--- src/rtl/laser_pkg.sv ---
// Shared constants and types for the multi-shot laser bank.
package laser_pkg;

  localparam int SCREEN_W = 640;
  localparam int SCREEN_H = 480;

  localparam logic [2:0] COLOR_LASER = 3'b110;

  typedef struct packed {
    logic       active;
    logic [9:0] x;
    logic [9:0] y;
  } slot_t;

  typedef enum logic {
    SLOT_IDLE   = 1'b0,
    SLOT_FLYING = 1'b1
  } slot_state_e;

endpackage

--- src/rtl/laser_slot.sv ---
// One projectile: spawns at the muzzle, climbs STEP px per tick, dies on kill or at the top.
// State is registered; hit is combinational from the registered position and the pixel counters.
module laser_slot
  import laser_pkg::*;
#(
  parameter int SHIP_Y = 440,
  parameter int SHOT_W = 2,
  parameter int SHOT_H = 8,
  parameter int STEP   = 4
) (
  input  logic       clk,
  input  logic       reset,
  input  logic       launch,
  input  logic       kill,
  input  logic       enable,
  input  logic [9:0] gunPosition,
  input  logic [9:0] hPos,
  input  logic [9:0] vPos,
  output logic       active,
  output logic [9:0] x,
  output logic [9:0] y,
  output logic       hit
);

  localparam logic [9:0]  SPAWN_Y = 10'(SHIP_Y - SHOT_H);
  localparam logic [9:0]  STEP_V  = 10'(STEP);
  localparam logic [10:0] W_V     = 11'(SHOT_W);
  localparam logic [10:0] H_V     = 11'(SHOT_H);

  slot_state_e r_state, w_state_nxt;
  logic [9:0]  r_x, r_y, w_x_nxt, w_y_nxt;

  always_ff @(posedge clk or posedge reset) begin
    if (reset) begin
      r_state <= SLOT_IDLE;
      r_x     <= '0;
      r_y     <= '0;
    end else begin
      r_state <= w_state_nxt;
      r_x     <= w_x_nxt;
      r_y     <= w_y_nxt;
    end
  end

  // Kill outranks movement; a launch is only ever offered to an idle slot.
  always_comb begin
    w_state_nxt = r_state;
    w_x_nxt     = r_x;
    w_y_nxt     = r_y;
    case (r_state)
      SLOT_IDLE: begin
        if (launch) begin
          w_state_nxt = SLOT_FLYING;
          w_x_nxt     = gunPosition;
          w_y_nxt     = SPAWN_Y;
        end
      end
      SLOT_FLYING: begin
        if (kill) begin
          w_state_nxt = SLOT_IDLE;
        end else if (enable) begin
          if (r_y < STEP_V) w_state_nxt = SLOT_IDLE;
          else              w_y_nxt     = r_y - STEP_V;
        end
      end
      default: w_state_nxt = SLOT_IDLE;
    endcase
  end

  logic [10:0] w_h, w_v, w_x11, w_y11;
  assign w_h   = {1'b0, hPos};
  assign w_v   = {1'b0, vPos};
  assign w_x11 = {1'b0, r_x};
  assign w_y11 = {1'b0, r_y};

  assign active = (r_state == SLOT_FLYING);
  assign x      = r_x;
  assign y      = r_y;
  assign hit    = active && (w_h >= w_x11) && (w_h < w_x11 + W_V)
                         && (w_v >= w_y11) && (w_v < w_y11 + H_V);

endmodule

--- src/rtl/laser_bank.sv ---
// Pool of N_SHOTS laser projectiles with fire-edge launch, cooldown and dropped-shot pulse.
// Launch state appears 1 clk after the fire edge; colorLaser is 1 clk behind hPos/vPos.
module laser_bank
  import laser_pkg::*;
#(
  parameter int         N_SHOTS  = 4,
  parameter int         SHIP_Y   = 440,
  parameter int         SHOT_W   = 2,
  parameter int         SHOT_H   = 8,
  parameter int         STEP     = 4,
  parameter int         COOLDOWN = 6,
  parameter logic [2:0] COLOR    = COLOR_LASER
) (
  input  logic                  clk,
  input  logic                  reset,
  input  logic                  enable,
  input  logic                  fire,
  input  logic [9:0]            gunPosition,
  input  logic [N_SHOTS-1:0]    killingAlien,
  input  logic [9:0]            hPos,
  input  logic [9:0]            vPos,
  output logic [10*N_SHOTS-1:0] xLaser,
  output logic [10*N_SHOTS-1:0] yLaser,
  output logic [N_SHOTS-1:0]    activeMask,
  output logic                  dropped,
  output logic [2:0]            colorLaser
);

  localparam int              CD_W    = (COOLDOWN < 2) ? 1 : $clog2(COOLDOWN + 1);
  localparam logic [CD_W-1:0] CD_LOAD = CD_W'(COOLDOWN);

  logic            r_fire_q;
  logic [CD_W-1:0] r_cooldown;
  logic            r_dropped;
  logic [2:0]      r_color;

  logic               w_launch_req, w_accept, w_found;
  logic [N_SHOTS-1:0] w_free, w_launch_sel, w_hit;
  slot_t              w_slot [N_SHOTS];

  assign w_launch_req = fire & ~r_fire_q;
  // Registered mask only: a slot freed this cycle is not reusable until next cycle.
  assign w_free       = ~activeMask;

  always_comb begin
    w_launch_sel = '0;
    w_found      = 1'b0;
    for (int i = 0; i < N_SHOTS; i++) begin
      if (w_free[i] && !w_found) begin
        w_launch_sel[i] = 1'b1;
        w_found         = 1'b1;
      end
    end
  end

  assign w_accept = w_launch_req && (r_cooldown == '0) && w_found;

  for (genvar g = 0; g < N_SHOTS; g++) begin : g_slot
    laser_slot #(
      .SHIP_Y (SHIP_Y),
      .SHOT_W (SHOT_W),
      .SHOT_H (SHOT_H),
      .STEP   (STEP)
    ) u_slot (
      .clk         (clk),
      .reset       (reset),
      .launch      (w_accept & w_launch_sel[g]),
      .kill        (killingAlien[g]),
      .enable      (enable),
      .gunPosition (gunPosition),
      .hPos        (hPos),
      .vPos        (vPos),
      .active      (w_slot[g].active),
      .x           (w_slot[g].x),
      .y           (w_slot[g].y),
      .hit         (w_hit[g])
    );

    assign activeMask[g]       = w_slot[g].active;
    assign xLaser[10*g +: 10]  = w_slot[g].x;
    assign yLaser[10*g +: 10]  = w_slot[g].y;
  end

  // A launch reloads the cooldown and swallows any enable arriving with it.
  always_ff @(posedge clk or posedge reset) begin
    if (reset) begin
      r_fire_q   <= 1'b0;
      r_cooldown <= '0;
      r_dropped  <= 1'b0;
      r_color    <= '0;
    end else begin
      r_fire_q  <= fire;
      r_dropped <= w_launch_req & ~w_accept;
      if (w_accept)
        r_cooldown <= CD_LOAD;
      else if (enable && (r_cooldown != '0))
        r_cooldown <= r_cooldown - 1'b1;
      r_color <= (|w_hit) ? COLOR : 3'b000;
    end
  end

  assign dropped    = r_dropped;
  assign colorLaser = r_color;

endmodule

--- config.mk ---
export PLATFORM = asap7
export DESIGN_NAME = laser_bank
export DESIGN_NICKNAME = d
export VERILOG_FILES = /design/src/rtl/laser_pkg.sv /design/src/rtl/laser_slot.sv /design/src/rtl/laser_bank.sv
export SDC_FILE = /design/constraint.sdc
export NUM_CORES = 1
export LEC_CHECK = 0
export ABC_AREA = 1
export BUFFER_PORTS_ARGS = -buffer_cell BUFx2_ASAP7_75t_R
export CAP_MARGIN = 20
export CORE_UTILIZATION = 55
export CORNER = BC
export CTS_CLUSTER_DIAMETER = 30
export DETAILED_ROUTE_END_ITERATION = 10
export GPL_ROUTABILITY_DRIVEN = 1
export PLACE_DENSITY = 0.82
export SYNTH_ARGS = -nofsm -noshare
export SYNTH_HDL_FRONTEND = slang
export SYNTH_SLANG_ARGS = --single-unit
--- constraint.sdc ---
# times in ps, capacitances in fF
create_clock -name clk -period 400 [get_ports clk]
set_clock_uncertainty 10 [all_clocks]
set_input_delay 40 -clock clk [delete_from_list [all_inputs] [get_ports clk]]
set_output_delay 40 -clock clk [all_outputs]
set_load 1 [all_outputs]
==> results of run 1 <==
per-layer routing:
layer | vias to the layer above | wire [um] | GRT usage
M7 | - | 0 | 0
M6 | 0 | 0 | 0
M5 | 0 | 81 | 0.0303
M4 | 81 | 284 | 0.0258
M3 | 484 | 1240 | 0.212
M2 | 4957 | 888 | 0.234
M1 | 3667 | - | -
repair_timing:
| item | 4_1_cts | 5_1_grt |
|---|---|---|
| gates resized for setup | 0 | 0 |
| hold endpoints to repair | 24 | 0 |
| setup endpoints to repair | 0 | 0 |
| hold buffers | 14 | 0 |
Yosys cell counts:
master	instances	area, um^2
AND3x2	1	0.102
OAI21x1	82	9.56
AOI22x1	8	1.17
INVx5	1	0.102
XNOR2x2	19	3.05
DFFASRHQNx1	82	31.1
XOR2x2	52	8.34
OR3x1	2	0.175
AOI221x1	1	0.204
NOR3x1	18	2.89
AOI21x1	56	6.53
BUFx4f	2	0.233
OA22x2	1	0.146
TIELOx1	1	0.0437
NAND2x1	141	12.3
NAND3x1	20	3.21
BUFx2	58	4.23
AO21x1	87	7.61
INVx1	123	5.38
AND3x4	1	0.204
NAND2x2	3	0.437
AND3x1	35	3.06
AND4x1	3	0.306
MAJx2	15	1.97
OR4x1	5	0.510
OR2x2	4	0.350
AO21x2	1	0.102
TIEHIx1	1	0.0437
AO22x1	7	0.919
OAI22x1	3	0.437
AOI211x1	2	0.350
NAND3x2	2	0.583
AND2x2	39	3.41
NOR2x2	3	0.437
BUFx3	8	0.700
NOR2x1	164	14.3
BUFx6f	9	1.31
XOR2x1	2	0.350
OA21x2	16	1.63
INVx2	11	0.642
worst max-delay path, cell delays in order (launching register included):
cell         delay, ps
DFFASRHQNx1         70
NOR2x2              20
NAND2x1             11
OA21x2              17
AND3x1              50
NAND2x1             55
NAND2x2             38
AND3x2              32
NOR2x1              11
OAI21x1              7
final cells by class:
type | instances | area [um^2]
clock buffer | 15 | 2.00
fill | 1273 | 89.3
inverter | 135 | 6.14
multi-input combinational | 793 | 84.7
sequential | 82 | 31.1
tap | 112 | 3.27
tie | 91 | 3.98
timing repair buffer | 132 | 9.74
report_power, final:
part | total [mW] | internal, mW | switching (mW)
Clock | 0.234 | 0.127 | 0.107
Combinational | 0.940 | 0.433 | 0.507
Sequential | 0.464 | 0.342 | 0.122
flip-flops by register name, indices dropped and copies added, names as in the netlist:
register              flops
r_fire_q                  1
g_slot.u_slot.active      4
g_slot.u_slot.y          32
colorLaser                1
g_slot.u_slot.x          40
r_cooldown                3
dropped                   1
kinds of logic (layout without fill, tap and decap cells):
group	count (synthesis)	in the layout	synth area share
buf+inv	212	282	0.0980
flops	82	82	0.242
compound gates	264	264	0.223
simple gates	441	441	0.330
fa+ha+maj	15	15	0.0153
xor+xnor	73	73	0.0913
other cells	2	91	0.000681
worst min path at each step:
stage / start / endpoint / slack, ps / cells after the start
finish: reset / g_slot[3].u_slot.x[2] / -6 / 3
global route: killingAlien[1] / g_slot[1].u_slot.active / 0.4 / 3
CTS: killingAlien[1] / g_slot[1].u_slot.active / 1 / 3
detailed placement: r_cooldown[2] / r_cooldown[2] / 28 / 1
global placement: r_cooldown[2] / r_cooldown[2] / 28 / 1
floorplan: fire / r_fire_q / 20 / 0
per-stage QoR:
stage | instance area (um^2) | setup WS (ps) | hold WS [ps]
finish | 141 | 59.2 | -6.18
global route | 141 | 47.0 | 0.357
CTS | 141 | 61.1 | 1.32
detailed placement | 138 | 65.1 | 27.7
global placement | 138 | 68.6 | 27.7
floorplan | 132 | 154 | 20.0
==> flow_metrics.py, run 1 <==
metrics = {
    "pwr": {
        "leakagePower_nw": 84.1,
        "irDropWorstVdd_mv": 3.67,
        "p_per_area_nw_per_um2": 11600,
        "finalPower_mw": 1.64,
    },
    "detailed_routing": {
        "drtAntennaViolNets": 0,
        "avgRoutedWirePerCell_um": 1.83,
        "drt_iter0_markers": 154,
        "drc": 0,
        "first_pass_iters": 3,
        "avgViaCountPerCell": 6.76,
        "via_count": 9189,
        "wl_um": 2490,
    },
    "sta": {
        "final_hold_viol_count": 2,
        "rsz0062_at_grt": "no",
        "worst_pin_slew_ps": 180,
        "drv_slew": 0,
        "fin_tns_setup_ps": 0,
        "relSlewSlack": 0.437,
        "holdWs_ps": -6.18,
        "fmax_mhz": 2930,
        "period_needed_ps": 341,
        "fin_crit_sh": 0.852,
        "finalSetupViolCount": 0,
    },
    "critical_path": {
        "cp.required_ps": 424,
        "startpoint": "g_slot[1].u_slot.active",
        "startpoint_type": "flip-flop",
        "critPathArrivalTime_ps": 365,
        "r2r_start": "g_slot[1].u_slot.active",
        "r2r_end": "g_slot[2].u_slot.y[5]",
        "critical_path.endpoint_type": "flip-flop",
        "critPathCapture": "g_slot[2].u_slot.y[5]",
        "worstPathMaxFanout": 15,
        "regToRegSetupSlack_ps": 59,
        "worstSetupPathType": "flip-flop to flip-flop",
        "ff2ff_path_depth": 9,
    },
    "grt": {
        "grt_pass1_vias": 8632,
        "grt_pass1_wl_um": 4040,
        "grt_use_total": 0.103,
        "overflow": 0,
        "grt_max_degree": 83,
    },
    "hold_path": {
        "worstHoldPathType": "input port to asynchronous set/reset pin",
    },
    "layout": {
        "n_antenna_cell": 0,
        "mostFrequentLayoutCell": "NOR2x1",
        "area_growth_pct": 9.68,
        "stdcell_count": 1360,
        "layout_common_cells": "164 x NOR2x1, 141 x NAND2x1, 130 x BUFx2, 122 x INVx1, 87 x AO21x1",
        "nets": 1282,
        "drive_gt1_frac": 0.254,
        "finish.utilization": 0.612,
    },
    "placed_design": {
        "port_buffers": 114,
        "dp_hpwl_um": 2100,
        "dp.cells": 1331,
        "gp_congestion": 0.562,
    },
    "die": {
        "fp.dieW_um": 17.3,
        "chipHeight_um": 17.3,
        "rows": 56,
        "dieArea_um2": 299,
        "pin_count": 126,
        "initial_core_util": 0.558,
        "core_um2": 230,
    },
    "status": {
        "failed_checks": "negative hold slack",
        "status": "finished with violations",
    },
    "clock_network": {
        "cts_root_buffer": "BUFx4",
        "h-tree-depth": 3,
        "cts_buffer_depth": 2,
        "cts-buffers-inserted": 9,
        "clock-sinks": 82,
        "cts_tree": "built",
        "clk_latency_ps": 49,
        "clk_pin_slew_ps": 19,
        "post-cts-setup-buffer-count": 0,
    },
    "synth": {
        "ys_types": 40,
        "yosysSeqAreaShare": 0.242,
        "syn_inst": 1089,
        "ys_ff_latch": 82,
        "yosys_warnings": 1,
        "syn-mean-instance-area_um2": 0.118,
        "syn_area_um2": 128,
    },
    "flow_run": {
        "drv_cap": 0,
    },
}
Note: power is estimated with default switching activity, not from simulation.
==> inputs of run 2 (changes only) <==
Settings changed: CORE_ASPECT_RATIO from default to 0.7.
==> run 2 against run 1 <==
Against the previous run:
- the flow now finishes without violations
- count of clock-buffer cells in the layout down 3
- maximum frequency down 4.2%
- final cell count down 1.3%
- global-route usage up 0.53 points
- hold slack better by 9.1 ps
- clock power down 5%
- combinational power about the same
- utilization down 0.44 points
- power down 0.25%
- die area up 0.33%
- register-to-register slack worse by 15 ps
- critical path type unchanged
- critical endpoint unchanged
- highest routed layer unchanged
==> flow_metrics.py, run 2 (synthesized netlist as in run 1, its figures left out) <==
metrics = {
    "status": {
        "status": "complete, no violations",
    },
    "grt": {
        "grt_pass1_wl_um": 4170,
        "overflow": 0,
        "grt_max_degree": 43,
        "grt_use_total": 0.108,
        "grt_pass1_vias": 8616,
    },
    "critical_path": {
        "r2r_end": "g_slot[2].u_slot.y[5]",
        "cp.required_ps": 425,
        "startpoint_type": "flip-flop",
        "worstPathMaxFanout": 17,
        "critPathArrivalTime_ps": 381,
        "regToRegSetupSlack_ps": 44,
        "crit_family": "simple AND/OR/NAND/NOR gates",
        "critPathBufInv": 0,
        "cpMaxStageDelayCell": "DFFASRHQNx1",
        "cp_common_cell": "NAND2x1",
        "critical_path.endpoint_type": "flip-flop",
        "cp_cell_sequence": "NOR2x2 > NAND2x1 > OA21x2 > AND3x1 > NAND2x1 > NAND2x2 > AND3x2 > NOR2x1 > OAI21x1",
        "slowest_delay_ps": 70,
        "worstSetupPathType": "flip-flop to flip-flop",
        "ff2ff_path_depth": 9,
        "r2r_start": "g_slot[1].u_slot.active",
    },
    "placed_design": {
        "dp.cells": 1313,
        "gp_congestion": 0.596,
        "dp_hpwl_um": 2210,
        "port_buffers": 114,
    },
    "detailed_routing": {
        "wl_um": 2640,
        "avgViaCountPerCell": 7.00,
        "drtAntennaViolNets": 0,
        "via_count": 9403,
        "avgRoutedWirePerCell_um": 1.97,
        "first_pass_iters": 4,
        "drc": 0,
        "drt_iter0_markers": 161,
    },
    "pwr": {
        "leakagePower_nw": 84.0,
        "irDropWorstVdd_mv": 2.74,
        "finalPower_mw": 1.64,
        "power_frac_clock": 0.136,
        "p_per_area_nw_per_um2": 11700,
        "pwr-share-seq": 0.287,
        "p_sw_frac": 0.461,
        "p_sw_mw": 0.754,
        "p_comb_frac": 0.577,
        "p_int_mw": 0.881,
    },
    "layout": {
        "stdcell_count": 1343,
        "nets": 1282,
        "drive_gt1_frac": 0.255,
        "layout_common_cells": "164 x NOR2x1, 141 x NAND2x1, 128 x BUFx2, 122 x INVx1, 87 x AO21x1",
        "mostFrequentLayoutCell": "NOR2x1",
        "area_growth_pct": 9.21,
        "largest_reg_flops": 40,
        "finish.utilization": 0.608,
        "n_antenna_cell": 0,
    },
    "clock_network": {
        "clock-sinks": 82,
        "cts_resized": 0,
        "cts_buffer_depth": 2,
        "cts_tree": "built",
        "h-tree-depth": 3,
        "clk_pin_slew_ps": 22,
        "clk_latency_ps": 50,
        "cts_root_buffer": "BUFx4",
        "cts-buffers-inserted": 9,
    },
    "sta": {
        "finalSetupViolCount": 0,
        "drv_slew": 0,
        "final_hold_viol_count": 0,
        "fin_tns_setup_ps": 0,
        "worst_pin_slew_ps": 163,
        "relSlewSlack": 0.491,
        "fin_crit_sh": 0.890,
        "rsz0062_at_grt": "no",
        "period_needed_ps": 356,
        "fmax_mhz": 2810,
    },
    "die": {
        "initial_core_util": 0.556,
        "core_um2": 231,
        "fp.dieW_um": 20.3,
        "dieArea_um2": 300,
        "rows": 47,
        "pin_count": 126,
        "chipHeight_um": 14.8,
    },
    "flow_run": {
        "drv_cap": 0,
    },
    "hold_path": {
        "worstHoldPathType": "input port to asynchronous set/reset pin",
    },
}
run 2: power groups by stage:
stage / Sequential [mW] / Clock (mW) / Combinational, mW
global placement: 0.473 / 0 / 0.930
detailed placement: 0.476 / 0 / 0.942
floorplan: 0.408 / 0 / 0.903
global route: 0.475 / 0.233 / 0.989
finish: 0.469 / 0.223 / 0.943
CTS: 0.468 / 0.223 / 0.947
run 2: cell type report:
cell class              instances  area (um^2)
clock buffers                  12         1.56
tie cells                      91         3.98
repair buffers                132         9.74
inverters                     135         6.14
multi-input cells             793         84.7
well taps                      94         2.74
clock inverters                 4        0.365
flip-flops and latches         82         31.1
fillers                      1294         90.6
run 2: worst max-delay path by stage:
stage	startpoint	endpoint	slack, ps	cells after the start
after floorplan	g_slot[0].u_slot.x[1]	colorLaser[1]	154	10
final	g_slot[1].u_slot.active	g_slot[2].u_slot.y[5]	44	9
after global routing	g_slot[1].u_slot.active	g_slot[2].u_slot.y[5]	39	9
after CTS	g_slot[1].u_slot.active	g_slot[2].u_slot.y[5]	55	9
after global placement	g_slot[1].u_slot.active	g_slot[2].u_slot.y[5]	61	9
after detailed placement	g_slot[1].u_slot.active	g_slot[2].u_slot.y[5]	58	9
run 2: what timing repair did:
item	CTS	global route
setup buffers	0	0
hold endpoints to repair	23	0
hold buffers	14	0
endpoints found under the setup margin	0	0
run 2: per-stage QoR:
stage | hold slack [ps] | setup slack, ps | area [um^2]
after floorplan | 20.0 | 154 | 132
after global placement | 27.7 | 60.5 | 137
after detailed placement | 29.9 | 58.5 | 137
after CTS | 1.56 | 55.4 | 140
after global routing | 1.43 | 39.1 | 140
final | 2.94 | 44.1 | 140
run 2: per-layer routing:
layer,vias to the layer above,GRT usage,wire [um]
M6,0,0,0
M1,3667,-,-
M5,0,0.0241,84
M3,599,0.201,1180
M4,88,0.0292,369
M2,5049,0.275,1010
M7,-,0,0
==> inputs of run 3 (changes only) <==
Settings changed: CTS_CLUSTER_SIZE from default to 25, PLACE_DENSITY 0.82 to default, PLACE_DENSITY_LB_ADDON from default to 0.05, SYNTH_HIERARCHICAL from default to 1, SYNTH_MINIMUM_KEEP_SIZE from default to 0.
==> run 3 against run 2 <==
Against the previous run:
- critical path depth is 3 higher
- count of clock-buffer cells in the layout stayed put
- routed wire length grew 0.42%
- critical path type unchanged
- largest cell class unchanged
==> flow_metrics.py, run 3 <==
metrics = {
    "pwr": {
        "p_sw_mw": 0.658,
        "finalPower_mw": 1.43,
        "p_comb_frac": 0.554,
        "p_sw_frac": 0.460,
        "pwr-share-seq": 0.303,
        "p_per_area_nw_per_um2": 10200,
        "power_frac_clock": 0.143,
        "irDropWorstVdd_mv": 3.10,
        "p_int_mw": 0.774,
        "leakagePower_nw": 82.9,
    },
    "placed_design": {
        "dp_slack_ps": 86.6,
        "dp.cells": 1304,
        "port_buffers": 114,
        "dp_hpwl_um": 2160,
        "gp_congestion": 0.589,
    },
    "grt": {
        "overflow": 0,
        "grt_pass1_wl_um": 4150,
        "busiest_layer": "M2",
        "grt_util_m2": 0.282,
        "grtUsagem4": 0.0289,
        "grt_use_total": 0.110,
        "grt_max_degree": 21,
        "grt_pass1_vias": 8312,
        "m3_usage": 0.205,
    },
    "layout": {
        "stdcell_count": 1327,
        "layout_common_cells": "131 x INVx1, 124 x NAND2x1, 122 x BUFx2, 103 x NOR2x1",
        "area_growth_pct": 10.8,
        "nets": 1268,
        "drive_gt1_frac": 0.293,
        "mostFrequentLayoutCell": "INVx1",
        "n_antenna_cell": 0,
        "fill_cells": 1359,
        "largest_reg_flops": 40,
    },
    "critical_path": {
        "critPathBufInv": 3,
        "worstPathMaxFanout": 13,
        "cp_cell_sequence": "BUFx3 > INVx1 > NAND2x1 > OAI21x1 > NOR2x1 > AND3x1 > AND2x2 > AOI21x1 > INVx4 > NAND3x2 > OR2x2 > AND3x1",
        "cp.required_ps": 425,
        "slowest_delay_ps": 41,
        "crit_family": "simple AND/OR/NAND/NOR gates",
        "cpMaxStageDelayCell": "DFFASRHQNx1",
        "cp_common_cell": "AND3x1",
        "critPathArrivalTime_ps": 343,
        "critical_path.endpoint_type": "flip-flop",
        "startpoint_type": "flip-flop",
        "worstSetupPathType": "flip-flop to flip-flop",
    },
    "die": {
        "fp.dieW_um": 20.2,
        "chipHeight_um": 14.7,
        "pin_count": 126,
        "dieArea_um2": 296,
        "initial_core_util": 0.565,
        "core_um2": 225,
        "rows": 46,
    },
    "clock_network": {
        "clk_latency_ps": 50,
        "cts-buffers-inserted": 9,
        "cts_buffer_depth": 2,
        "h-tree-depth": 3,
        "post-cts-setup-buffer-count": 0,
        "cts_resized": 0,
        "hold_buffers": 7,
        "cts_tree": "built",
        "cts_root_buffer": "BUFx4",
        "clock-sinks": 82,
        "clk_pin_slew_ps": 21,
    },
    "synth": {
        "ys_ff_latch": 82,
        "async_flop_share": 1.00,
        "yosysTopAreaCell": "DFFASRHQNx1",
        "yosysSeqAreaShare": 0.245,
        "synth_fa_ha_area_frac": 0.0124,
        "syn-mean-instance-area_um2": 0.121,
        "synth.area.top_cells": "DFFASRHQNx1 24%, NAND2x1 8.5%, NOR2x1 7.1%, OAI21x1 5.8%, AO21x1 5.0%",
        "synth_comb_area_leader": "simple AND/OR/NAND/NOR gates",
        "synth_common_cells": "131 x INVx1, 124 x NAND2x1, 103 x NOR2x1",
        "yosys_warnings": 36,
        "ys_types": 37,
        "synth.most_common_cell": "INVx1",
        "syn_area_um2": 127,
        "syn_inst": 1051,
        "synth_compound_area_frac": 0.223,
        "synth_ff_type": "DFFASRHQNx1",
        "synthXorXnorAreaFrac": 0.0801,
        "yosys.area_share.simple": 0.348,
        "synth.top_cell.area_share": 0.245,
    },
    "detailed_routing": {
        "drtAntennaViolNets": 0,
        "avgRoutedWirePerCell_um": 2.00,
        "wl_um": 2650,
        "drc": 0,
        "avgViaCountPerCell": 7.13,
        "via_count": 9466,
        "first_pass_iters": 4,
        "drt_iter0_markers": 277,
    },
    "sta": {
        "rsz0062_at_grt": "no",
        "fin_crit_sh": 0.794,
        "relSlewSlack": 0.581,
        "final_hold_viol_count": 0,
        "worst_pin_slew_ps": 134,
        "finalSetupViolCount": 0,
        "period_needed_ps": 317,
        "fin_tns_setup_ps": 0,
        "setup_ws_ps": 82.5,
        "drv_slew": 0,
        "fmax_mhz": 3150,
    },
    "flow_run": {
        "drv_cap": 0,
    },
    "status": {
        "status": "complete, no violations",
    },
    "hold_path": {
        "worstHoldPathType": "input port to flip-flop",
    },
}
## run 3: cell types whose count changed in the layout (fill, tap and decap cells not counted), moves of 16 or more
| cell | previous run | this run |
|---|---|---|
| NAND3x1 | 20 | 37 |
| NOR2x1 | 164 | 103 |
| OA21x2 | 16 | 32 |
| OAI21x1 | 82 | 63 |
| AND3x1 | 35 | 66 |
| XOR2x2 | 52 | 33 |
| NAND2x1 | 141 | 124 |
## run 3: layer usage
metal / part of all wire / vias up / wire length (um)
M7: 0 / - / 0
M6: 0 / 0 / 0
M5: 0.024 / 0 / 64
M4: 0.11 / 68 / 285
M3: 0.45 / 531 / 1180
M2: 0.42 / 5220 / 1120
M1: - / 3647 / -
## run 3: power groups by stage
stage                     combinational [mW]  sequential [mW]  clock [mW]
after CTS                              0.796            0.434       0.205
after floorplan                        0.720            0.394           0
after global placement                 0.788            0.440           0
after detailed placement               0.793            0.442           0
after global routing                   0.833            0.440       0.214
final                                  0.794            0.434       0.205
## run 3: tightest hold or removal path: cells and delay by family
| family | cells | cell delay (ps) |
|---|---|---|
| buffers and inverters | 1 | 14 |
| AOI/OAI and AO/OA | 1 | 13 |
| and+or+nand+nor | 1 | 12 |
## run 3: logic make-up after synthesis
| family | Yosys count |
|---|---|
| and+or+nand+nor | 425 |
| AOI/OAI and AO/OA | 257 |
| buffers and inverters | 202 |
| DFF | 82 |
| xor gates and xnor gates | 63 |
| adders and majority gates | 12 |
| other | 10 |
## run 3: final timing paths
check,from,endpoint,slack [ps],depth (start not counted)
hold / removal,gunPosition[8],g_slot[2].u_slot/x[8],5,3
setup / recovery,g_slot[1].u_slot/active,g_slot[2].u_slot/y[9],83,12
max in group asynchronous,reset,g_slot[3].u_slot/y[5],323,3
hold reg to reg,g_slot[1].u_slot/x[0],g_slot[1].u_slot/x[0],45,2
setup reg to reg,g_slot[1].u_slot/active,g_slot[2].u_slot/y[9],83,12
min in group asynchronous,reset,r_fire_q,7,3
## run 3: per-stage QoR
step | instance area [um^2] | util | hold WS, ps
final | 141 | 0.626 | 4.70
after global routing | 141 | 0.626 | 2.54
after CTS | 141 | 0.626 | 2.56
after detailed placement | 138 | 0.616 | 32.6
after global placement | 138 | 0.616 | 32.6
after floorplan | 130 | - | 20.0
## run 3: cell type report
| type | instances | area [um^2] | share of cell area |
|---|---|---|---|
| Tie cell | 91 | 3.98 | 0.0283 |
| Timing Repair Buffer | 125 | 9.17 | 0.0652 |
| Inverter | 164 | 7.83 | 0.0557 |
| Clock buffer | 12 | 1.40 | 0.00995 |
| Clock inverter | 4 | 0.292 | 0.00207 |
| Tap cell | 92 | 2.68 | 0.0191 |
| Multi-Input combinational cell | 757 | 84.2 | 0.599 |
| Sequential cell | 82 | 31.1 | 0.221 |
